[src/rtl/s2p_if.sv]
// Bundle of the s2p serial-side inputs and parallel-side handshake outputs.
// The slave modport is the receiver view; master is the driver/consumer view.
interface s2p_if #(
  parameter int unsigned WIDTH = 8
) ();
  logic             d_in;
  logic             shift;
  logic             clear;
  logic             ack;
  logic [WIDTH-1:0] d_out;
  logic             valid;
  logic             busy;
  logic             overrun;
  logic             par_err;

  modport master (
    output d_in, shift, clear, ack,
    input  d_out, valid, busy, overrun, par_err
  );

  modport slave (
    input  d_in, shift, clear, ack,
    output d_out, valid, busy, overrun, par_err
  );
endinterface

[src/rtl/s2p.sv]
// LSB-first serial-to-parallel receiver with valid/ack handshake and sticky overrun.
// Define PARITY_CHECK_EN to receive a trailing parity bit per frame and report par_err.
module s2p #(
  parameter int unsigned WIDTH      = 8,
  parameter int unsigned PARITY_ODD = 0
) (
  input logic  clk,
  input logic  rst_n,
  s2p_if.slave bus
);

  localparam int unsigned CntW = $clog2(WIDTH + 1);
`ifdef PARITY_CHECK_EN
  localparam int unsigned Frame = WIDTH + 1;
`else
  localparam int unsigned Frame = WIDTH;
`endif
  localparam logic [CntW-1:0] LastCnt = CntW'(Frame - 1);

  typedef enum logic [0:0] {StIdle, StRecv} state_e;

  state_e           state_q, state_d;
  logic [CntW-1:0]  cnt_q, cnt_d;
  logic [WIDTH-1:0] sr_q, sr_d;
  logic [WIDTH-1:0] d_out_q, d_out_d;
  logic             valid_q, valid_d;
  logic             overrun_q, overrun_d;
  logic [WIDTH-1:0] shifted;
  logic [WIDTH-1:0] word;
  logic             complete;

  assign shifted = {bus.d_in, sr_q[WIDTH-1:1]};

`ifdef PARITY_CHECK_EN
  // The final strobe carries the parity bit, so the data is already complete in sr.
  assign word = sr_q;
`else
  assign word = shifted;
`endif

  always_comb begin
    state_d   = state_q;
    cnt_d     = cnt_q;
    sr_d      = sr_q;
    d_out_d   = d_out_q;
    valid_d   = valid_q;
    overrun_d = overrun_q;
    complete  = 1'b0;

    if (bus.clear) begin
      state_d   = StIdle;
      cnt_d     = '0;
      sr_d      = '0;
      valid_d   = 1'b0;
      overrun_d = 1'b0;
    end else begin
      if (bus.ack) begin
        valid_d = 1'b0;
      end
      if (bus.shift) begin
        unique case (state_q)
          StIdle: begin
            sr_d    = shifted;
            cnt_d   = CntW'(1);
            state_d = StRecv;
          end
          StRecv: begin
            if (cnt_q == LastCnt) begin
              complete = 1'b1;
              d_out_d  = word;
              valid_d  = 1'b1;
              sr_d     = '0;
              cnt_d    = '0;
              state_d  = StIdle;
              if (valid_q && !bus.ack) begin
                overrun_d = 1'b1;
              end
            end else begin
              sr_d  = shifted;
              cnt_d = cnt_q + CntW'(1);
            end
          end
          default: state_d = StIdle;
        endcase
      end
    end
  end

  always_ff @(posedge clk or negedge rst_n) begin
    if (!rst_n) begin
      state_q   <= StIdle;
      cnt_q     <= '0;
      sr_q      <= '0;
      d_out_q   <= '0;
      valid_q   <= 1'b0;
      overrun_q <= 1'b0;
    end else begin
      state_q   <= state_d;
      cnt_q     <= cnt_d;
      sr_q      <= sr_d;
      d_out_q   <= d_out_d;
      valid_q   <= valid_d;
      overrun_q <= overrun_d;
    end
  end

`ifdef PARITY_CHECK_EN
  logic par_err_q, par_err_d;

  always_comb begin
    par_err_d = par_err_q;
    if (bus.clear) begin
      par_err_d = 1'b0;
    end else if (complete) begin
      par_err_d = ((^sr_q) ^ bus.d_in) != (PARITY_ODD != 0);
    end
  end

  always_ff @(posedge clk or negedge rst_n) begin
    if (!rst_n) begin
      par_err_q <= 1'b0;
    end else begin
      par_err_q <= par_err_d;
    end
  end

  assign bus.par_err = par_err_q;
`else
  // Bit 0 is shifted out with each sample and never read back without parity.
  logic unused_sr0;
  logic unused_parity_odd;
  logic unused_complete;
  assign unused_sr0        = sr_q[0];
  assign unused_parity_odd = (PARITY_ODD != 0);
  assign unused_complete   = complete;
  assign bus.par_err       = 1'b0;
`endif

  assign bus.d_out   = d_out_q;
  assign bus.valid   = valid_q;
  assign bus.busy    = (state_q == StRecv);
  assign bus.overrun = overrun_q;

endmodule

[src/flat_wrapper.sv]
// flat-port wrapper written by rule: the top's interface ports become plain ports
module s2p_flat 
#(
  parameter int unsigned WIDTH      = 8,
  parameter int unsigned PARITY_ODD = 0
)
  (clk, rst_n, bus_d_in, bus_shift, bus_clear, bus_ack, bus_d_out, bus_valid, bus_busy, bus_overrun, bus_par_err);
  s2p_if #(.WIDTH(WIDTH)) bus_i ();
  input logic clk;
  input logic rst_n;
  input wire logic [$bits(bus_i.d_in)-1:0] bus_d_in;
  input wire logic [$bits(bus_i.shift)-1:0] bus_shift;
  input wire logic [$bits(bus_i.clear)-1:0] bus_clear;
  input wire logic [$bits(bus_i.ack)-1:0] bus_ack;
  output wire logic [$bits(bus_i.d_out)-1:0] bus_d_out;
  output wire logic [$bits(bus_i.valid)-1:0] bus_valid;
  output wire logic [$bits(bus_i.busy)-1:0] bus_busy;
  output wire logic [$bits(bus_i.overrun)-1:0] bus_overrun;
  output wire logic [$bits(bus_i.par_err)-1:0] bus_par_err;
  assign bus_i.d_in = bus_d_in;
  assign bus_i.shift = bus_shift;
  assign bus_i.clear = bus_clear;
  assign bus_i.ack = bus_ack;
  assign bus_d_out = bus_i.d_out;
  assign bus_valid = bus_i.valid;
  assign bus_busy = bus_i.busy;
  assign bus_overrun = bus_i.overrun;
  assign bus_par_err = bus_i.par_err;
  s2p #(.WIDTH(WIDTH), .PARITY_ODD(PARITY_ODD)) u_core (.clk(clk), .rst_n(rst_n), .bus(bus_i));
endmodule
[config.mk]
export PLATFORM = ihp-sg13g2
export DESIGN_NAME = s2p_flat
export DESIGN_NICKNAME = d
export VERILOG_FILES = /design/src/rtl/s2p_if.sv /design/src/rtl/s2p.sv /design/src/flat_wrapper.sv
export SDC_FILE = /design/constraint.sdc
export NUM_CORES = 1
export LEC_CHECK = 0
export BUFFER_PORTS_ARGS = -buffer_cell sg13g2_buf_4
export CORE_AREA = 30 30 93 96
export DETAILED_ROUTE_END_ITERATION = 8
export DIE_AREA = 0 0 123 126
export GPL_ROUTABILITY_DRIVEN = 0
export PLACE_DENSITY = 0.77
export SYNTH_ARGS = -nofsm -noshare
export SYNTH_HDL_FRONTEND = slang
export SYNTH_SLANG_ARGS = --single-unit
export TNS_END_PERCENT = 10
[constraint.sdc]
create_clock -name clk -period 2.1 [get_ports clk]
set_input_delay 0 -clock clk [delete_from_list [all_inputs] [get_ports clk]]
set_output_delay 0 -clock clk [all_outputs]
set_load 0.03 [all_outputs]
* Word-level counts from Yosys, hierarchy flattened
Cells that the tools add are included.
** Storage, ports and cells
- Bits in registers :: 23
- Input port bits :: 6
- Output and inout bits :: 12
** Cells by class
- Muxes and demuxes :: 22
- Reductions and logical operators :: 8
- Bitwise gates (word level) :: 2
- Add/sub/neg operators :: 1
- Equal/unequal tests :: 1
** Operator list (number)
- 8-bit two-way mux :: 3
- 8-bit one-hot mux with 2 select lines :: 1
- 1-bit two-way mux :: 13
- 4-bit two-way mux :: 3
- 4-bit one-hot mux with 2 select lines :: 1
- 4-bit AND reduction :: 2
- 2-bit nonzero test :: 4
- 4-bit by 1-bit adder with 4-bit output, second input constant :: 1
- 4-bit by 3-bit equality test with 1-bit output, second input constant :: 1
- 1-bit inverter :: 2
- 1-bit one-hot mux with 2 select lines :: 1
- 1-bit logical AND :: 1
- 1-bit zero test :: 1

* Logic depth before layout (Yosys ltp)
Gate-level depths: netlist of the first run.
- Word-level depth :: 7
- Depth in mapped cells :: 4
- Mapped depth without buffers :: 3

* Least setup slack after synthesis of the first run
Ideal clock, no wire load.
- Kind :: reg-to-reg
- Start :: register u_core.state_q, in the netlist u_core.bus.busy
- End :: register u_core.d_out_q[0], in the netlist u_core.bus.d_out[0]
- Slack :: 0.972 ns
- Path buffers :: 0
- Required time :: 1.978 ns
- Stages on the path, launching flop included :: 4
- Data arrival time :: 1.006 ns
- Cell sequence :: dfrbpq_1 nand2_1 nor4_2 mux2_1
** On the way
- Longest elaborated chain between the ends :: 1
** RTL lines
- start, declared :: RTL line s2p.sv:22 : state_e state_q, state_d;
- start signal, assigned :: RTL line s2p.sv:91 : state_q <= StIdle;
- start signal, assigned :: RTL line s2p.sv:98 : state_q <= state_d;
- 4-bit AND reduction (no source line)
- end signal, assigned :: RTL line s2p.sv:101 : d_out_q <= d_out_d;
- end, declared :: RTL line s2p.sv:25 : logic [WIDTH-1:0] d_out_q, d_out_d;
Every way passes these cells.
A chain may end at the register's enable or synchronous reset.

* Final worst setup path of the first run
Same ends and word-level chain as after synthesis.

==> reports/results.ini, run 1 <==
[pwr]
clockPowerShare_pct = 18.4
power_density_nw_per_um2 = 347
sw_frac_of_total_pct = 14.8
p_sw_w = 0.000110
intPower_w = 0.000633
power_frac_comb_pct = 4.7
vdd_drop_max_mv = 1.53
leakagePower_nw = 129
pwr-share-seq_pct = 76.9

[timing]
slew_headroom_pct = 80.3
finalHoldViolations = 0
fin_crit_sh_pct = 57.7
maxSlewViolCount = 0
drv_fanout = 0
max_freq_ghz = 0.826
setup_tns_ps = 0
grt_setup_unrepaired = false
fin_skew_ps = 7.79
finalSetupViolCount = 0
min_period_ps = 1210
worst_pin_slew_ps = 495

[routing]
wl_metal2_um = 1630
initialDrtViolationCount = 76
drt_pre_antenna_iters = 4
viasPerCell = 6.11
routed-wl-metal4_um = 50
vias = 739
routed-wl-metal3_um = 1470
wl_um = 3150
ant_nets = 0
drc_errors = 0
wl_per_cell_um = 26.0

[floorplanning]
dieArea_um2 = 15500
die_w_um = 123
nWellTaps = 0
row_count = 17
die_h_um = 126
coreArea_um2 = 4010
io_pins = 18
start_util_pct = 44.7

[grt]
grt_overflow_total = 0
grt_pass1_wl_um = 5040
antenna_found_initial = 0
grt_max_degree = 9
grtUsageTotal_pct = 2.96
grt_pass1_vias = 800

[clock_network]
htree_levels = 2
path_clk_slew_ps = 70
cts_tree = built
postCtsSetupBuffers = 0
clk_latency_ps = 200
cts_buffer_depth = 2
cts.sinks = 22
cts_root_buf = buf_2
cts_resized = 0
cts-buffers-inserted = 5

[final_layout]
areaGrowthSynthToFinish_pct = 19.7
num_antenna_cells = 0
nNetsFinal = 127
post-route-util_pct = 53.4
drive_gt1_share_pct = 21.5
fill_cells = 222

[placement]
dp_hpwl_um = 2440
port_buffers = 16

[status]
outcome = finished, final reports clean

[yosys]
ys_types = 22
yosysSeqAreaShare_pct = 60.2
netlist_instances = 93
ys.warnings.count = 1
ys_ff_latch = 22
syn-num-nets = 99
netlist_area_um2 = 1790
avgSynthCellArea_um2 = 19.3

[setup_path]
arrival_ps = 1290
crit_required_ps = 2180
end_kind = register
cp_max_fo = 8
worstSetupStartpointType = register
critPathKind = register to register

[min_path]
hp-class = primary input to register

[flow_run]
drv_cap = 0

[synth_stat cells]
cell / count / area share, %
and2_1: 3 / 1.5
nor2b_1: 6 / 3.0
buf_1: 3 / 1.2
nand2_2: 1 / 0.61
dfrbpq_1: 22 / 60
a22oi_1: 1 / 0.61
a21oi_1: 7 / 3.5
nand4_1: 1 / 0.61
or3_2: 1 / 0.81
inv_1: 5 / 1.5
mux2_1: 8 / 8.1
tielo: 1 / 0.41
nand2b_2: 1 / 0.81
or4_1: 1 / 0.81
nand2b_1: 2 / 1.0
o21ai_1: 9 / 4.6
nor3_2: 1 / 0.91
nand2_1: 15 / 6.1
nand3_1: 2 / 1.0
nor4_2: 1 / 1.2
a21o_1: 1 / 0.71
nand3b_1: 1 / 0.71
[metrics by stage]
| stage | setup WS [ps] | instances | cell area (µm²) | power (W) | hold WS (ps) |
|---|---|---|---|---|---|
| 4_1_cts | 858 | 120 | 2130 | 0.000746 | 5.08 |
| 5_1_grt | 760 | 121 | 2140 | 0.000764 | 33.2 |
| 2_1_floorplan | 972 | 93 | 1790 | 0.000595 | 97.0 |
| 3_5_place_dp | 876 | 111 | 2040 | 0.000614 | 194 |
| 3_3_place_gp | 930 | 111 | 2040 | 0.000612 | 181 |
| 6_report | 889 | 121 | 2140 | 0.000743 | 46.9 |
[timing repair]
item | CTS | global route
hold endpoints to repair | 5 | 5
hold buffers | 2 | 1
endpoints found under the setup margin | 0 | 0
[cell type report]
cell class | instances | area, µm² | share of cell area [%]
clock buffer | 5 | 45.4 | 2.12
clock inverter | 2 | 10.9 | 0.508
inverter | 5 | 27.2 | 1.27
multi-input combinational | 62 | 657 | 30.7
sequential | 22 | 1080 | 50.3
tie | 1 | 7.26 | 0.339
timing repair buffer | 24 | 318 | 14.8
[final timing paths]
check                                             from                         endpoint  slack, ps  cells past startpoint
hold / removal                               bus_clear       u_core.sr_q[6]$_DFFE_PN0P_         50                      4
hold reg to reg            u_core.cnt_q[3]$_DFFE_PN0P_      u_core.cnt_q[3]$_DFFE_PN0P_        290                      2
setup / recovery           u_core.bus.busy$_DFFE_PN0P_  u_core.bus.d_out[0]$_DFFE_PN0P_        890                      3
max in group asynchronous                        rst_n       u_core.sr_q[3]$_DFFE_PN0P_       1420                      3
min in group asynchronous                        rst_n      u_core.cnt_q[1]$_DFFE_PN0P_        380                      2
setup reg to reg           u_core.bus.busy$_DFFE_PN0P_  u_core.bus.d_out[0]$_DFFE_PN0P_        890                      3
[power by group through the flow]
stage               sequential, W  clock (W)  combinational (W)
floorplan                0.000582          0          0.0000132
global placement         0.000581          0          0.0000309
detailed placement       0.000582          0          0.0000317
CTS                      0.000571   0.000142          0.0000342
global route             0.000570   0.000156          0.0000383
finish                   0.000571   0.000137          0.0000349
[cells by family after synthesis]
| kind of cell | Yosys count | share of synthesized area (%) |
|---|---|---|
| simple gates | 36 | 19.1 |
| flops | 22 | 60.2 |
| compound gates | 18 | 9.42 |
| mux | 8 | 8.11 |
| buf+inv | 8 | 2.74 |
| other cells | 1 | 0.405 |
[worst max-delay path: stages (launching register included)]
cell      delay, ps
dfrbpq_1        250
nand2_1         140
nor4_2          460
mux2_1          250
[sequential cells by signal (all words and copies together), names as in the netlist]
signal and cells:
u_core.bus.valid 1, u_core.bus.busy 1, u_core.bus.d_out 8, u_core.cnt_q 4, u_core.bus.overrun 1, u_core.sr_q 7
[layout by cell type (no fill, tap or decap), types with 2 or more instances in the layout]
master         Yosys  layout
o21ai_1            9       9
nand2b_1           2       2
buf_2              0       5
nand2_1           15      15
mux2_1             8       8
a21oi_1            7       7
nor2b_1            6       6
dlygate4sd3_1      0       3
nand3_1            2       2
buf_1              3       5
buf_4              0      16
dfrbpq_1          22      22
and2_1             3       3
inv_1              5       7
[routing by layer]
metal   share of wire [%]  GRT usage (%)
Metal5                  0              0
Metal2                 52           7.44
Metal3                 47           4.75
Metal4                1.6              0
No activity file was read; power rests on OpenSTA's default activity.
==> run 2: changes to the inputs <==
PLACE_DENSITY = 0.8   (was 0.77)
clock period = 1.1 ns   (was 2.1 ns; I/O delays follow)
==> reports/results.ini, run 2 (synthesized netlist as in run 1, its figures left out) <==
[routing]
drc_errors = 0  ; unchanged
initialDrtViolationCount = 51  ; -33%
vias = 748  ; +1.2%
viasPerCell = 5.98  ; -2.0%
drt_pre_antenna_iters = 4  ; unchanged
wl_um = 3110  ; -1.1%
wl_per_cell_um = 24.9  ; -4.3%
ant_nets = 0  ; unchanged

[final_layout]
drive_gt1_share_pct = 22.4  ; +0.91 points
areaGrowthSynthToFinish_pct = 22.0
final_common_cell = dfrbpq_1
nNetsFinal = 131  ; +3.1%
num_antenna_cells = 0  ; unchanged
mostFrequentLayoutCells = 21 x dfrbpq_1, 16 x buf_4, 15 x nand2_1, 9 x o21ai_1, 8 x mux2_1
fill_cells = 211  ; -5.0%
largest_reg_flops = 8  ; unchanged

[clock_network]
cts_root_buf = buf_2
htree_levels = 2  ; unchanged
clk_latency_ps = 190  ; about the same
cts_buffer_depth = 2  ; unchanged
cts-buffers-inserted = 5  ; unchanged
postCtsSetupBuffers = 0  ; unchanged
path_clk_slew_ps = 70  ; about the same
cts_tree = built
cts.sinks = 22  ; unchanged

[grt]
grtUsageTotal_pct = 2.87  ; -0.090 points
antenna_found_initial = 0  ; unchanged
grt_pass1_wl_um = 4810  ; -4.6%
grt_overflow_total = 0  ; unchanged
grt_pass1_vias = 758  ; -5.3%
grt_max_degree = 9  ; unchanged

[timing]
setup_tns_ps = 0  ; unchanged
drv_fanout = 0  ; unchanged
slew_headroom_pct = 88.4  ; +8.1 points
finalHoldViolations = 0  ; unchanged
fin_ws_ps = 76.7  ; -812 ps
holdWs_ps = 49.3  ; +2.38 ps
max_freq_ghz = 0.977  ; +18%
fin_skew_ps = 5.85  ; -1.94 ps
finalSetupViolCount = 0  ; unchanged
fin_crit_sh_pct = 93.0  ; +35 points
maxSlewViolCount = 0  ; unchanged
grt_setup_unrepaired = false
worst_pin_slew_ps = 292  ; -203 ps
min_period_ps = 1020  ; -188 ps

[floorplanning]
start_util_pct = 44.7  ; unchanged
coreArea_um2 = 4010  ; unchanged
nWellTaps = 0  ; unchanged
row_count = 17  ; unchanged
dieArea_um2 = 15500  ; unchanged
die_w_um = 123  ; unchanged
io_pins = 18  ; unchanged
die_h_um = 126  ; unchanged

[setup_path]
cp_top_family = simple AND/OR/NAND/NOR gates
r2r-start = u_core.cnt_q[0]$_DFFE_PN0P_
slowest_delay_ps = 260  ; -200 ps
crit_required_ps = 1180  ; -1000 ps
arrival_ps = 1110  ; -180 ps
end_kind = register
cp-startpoint = u_core.cnt_q[0]$_DFFE_PN0P_
crit_path_end = u_core.bus.d_out[6]$_DFFE_PN0P_
crit_cells = 4  ; +1
r2r_cells = 4  ; +1
worst-r2r-setup-slack_ps = 80  ; -810 ps
critPathKind = register to register
path_cells = nand2_2, nor4_2, buf_2, mux2_1
worstSetupStartpointType = register
crit_slowest_cell = dfrbpq_1
r2r-end = u_core.bus.d_out[6]$_DFFE_PN0P_
crit_buf_inv = 1  ; +1
cp_max_fo = 8  ; unchanged

[min_path]
hp-class = primary input to register

[pwr]
vdd_drop_max_mv = 2.56  ; +67%
leakagePower_nw = 128  ; -0.54%
power_density_nw_per_um2 = 651  ; +88%

[placement]
dp_hpwl_um = 2470  ; +1.3%
place_ws_ps = 108  ; -769 ps
port_buffers = 16  ; unchanged

[status]
outcome = finished, final reports clean

[flow_run]
drv_cap = 0  ; unchanged

-- run 2: cell types whose count changed in the layout (fill, tap and decap cells not counted), sizes merged --
| cell | before | now |
|---|---|---|
| buf | 26 | 29 |
| dlygate4sd3 | 3 | 4 |
-- run 2: final cells by class --
type                    count  area, µm²  area share, %
clock buffers               5       45.4           2.08
flip-flops and latches     22       1080           49.4
repair buffers             28        357           16.4
multi-input cells          62        657           30.1
clock inverters             2       10.9          0.498
tie cells                   1       7.26          0.332
inverters                   5       27.2           1.25
-- run 2: through the flow --
step / utilization, % / cells / cell area [µm²] / total power [W]
6_report: 54.5 / 125 / 2180 / 0.00142
5_1_grt: 54.5 / 125 / 2180 / 0.00146
4_1_cts: 54.5 / 125 / 2180 / 0.00143
3_5_place_dp: 51.4 / 114 / 2060 / 0.00117
3_3_place_gp: 51.4 / 114 / 2060 / 0.00117
2_1_floorplan: - / 93 / 1790 / 0.00114
-- run 2: worst min-delay path, stage by stage --
cell and delay, ps:
buf_4 60, nand2b_1 80, a21oi_1 70
-- run 2: worst min-delay path by stage --
stage                   start                         endpoint  slack (ps)  cells past startpoint
detailed placement  bus_clear      u_core.cnt_q[1]$_DFFE_PN0P_         170                      2
global placement    bus_clear      u_core.cnt_q[2]$_DFFE_PN0P_         160                      2
finish                bus_ack       u_core.bus.valid$_DFF_PN0_          50                      3
CTS                   bus_ack       u_core.bus.valid$_DFF_PN0_          40                      3
global route          bus_ack       u_core.bus.valid$_DFF_PN0_          40                      3
floorplan               rst_n  u_core.bus.d_out[0]$_DFFE_PN0P_         100                      0
-- run 2: repair_timing --
| action | CTS | global route |
|---|---|---|
| hold buffers | 4 | 0 |
| gates resized for setup | 0 | 0 |
| hold endpoints to repair | 9 | 0 |
-- run 2: power breakdown --
part / switching (W) / total, W / internal, W
sequential: 0.00000707 / 0.00109 / 0.00108
clock: 0.000164 / 0.000260 / 0.0000963
combinational: 0.0000390 / 0.0000703 / 0.0000312
-- run 2: layer usage --
metal | track usage, % | routed length (µm) | vias up
Metal1 | - | - | 393
Metal2 | 7.83 | 1630 | 330
Metal3 | 4.14 | 1330 | 25
Metal4 | 0 | 154 | 0
Metal5 | 0 | 0 | -
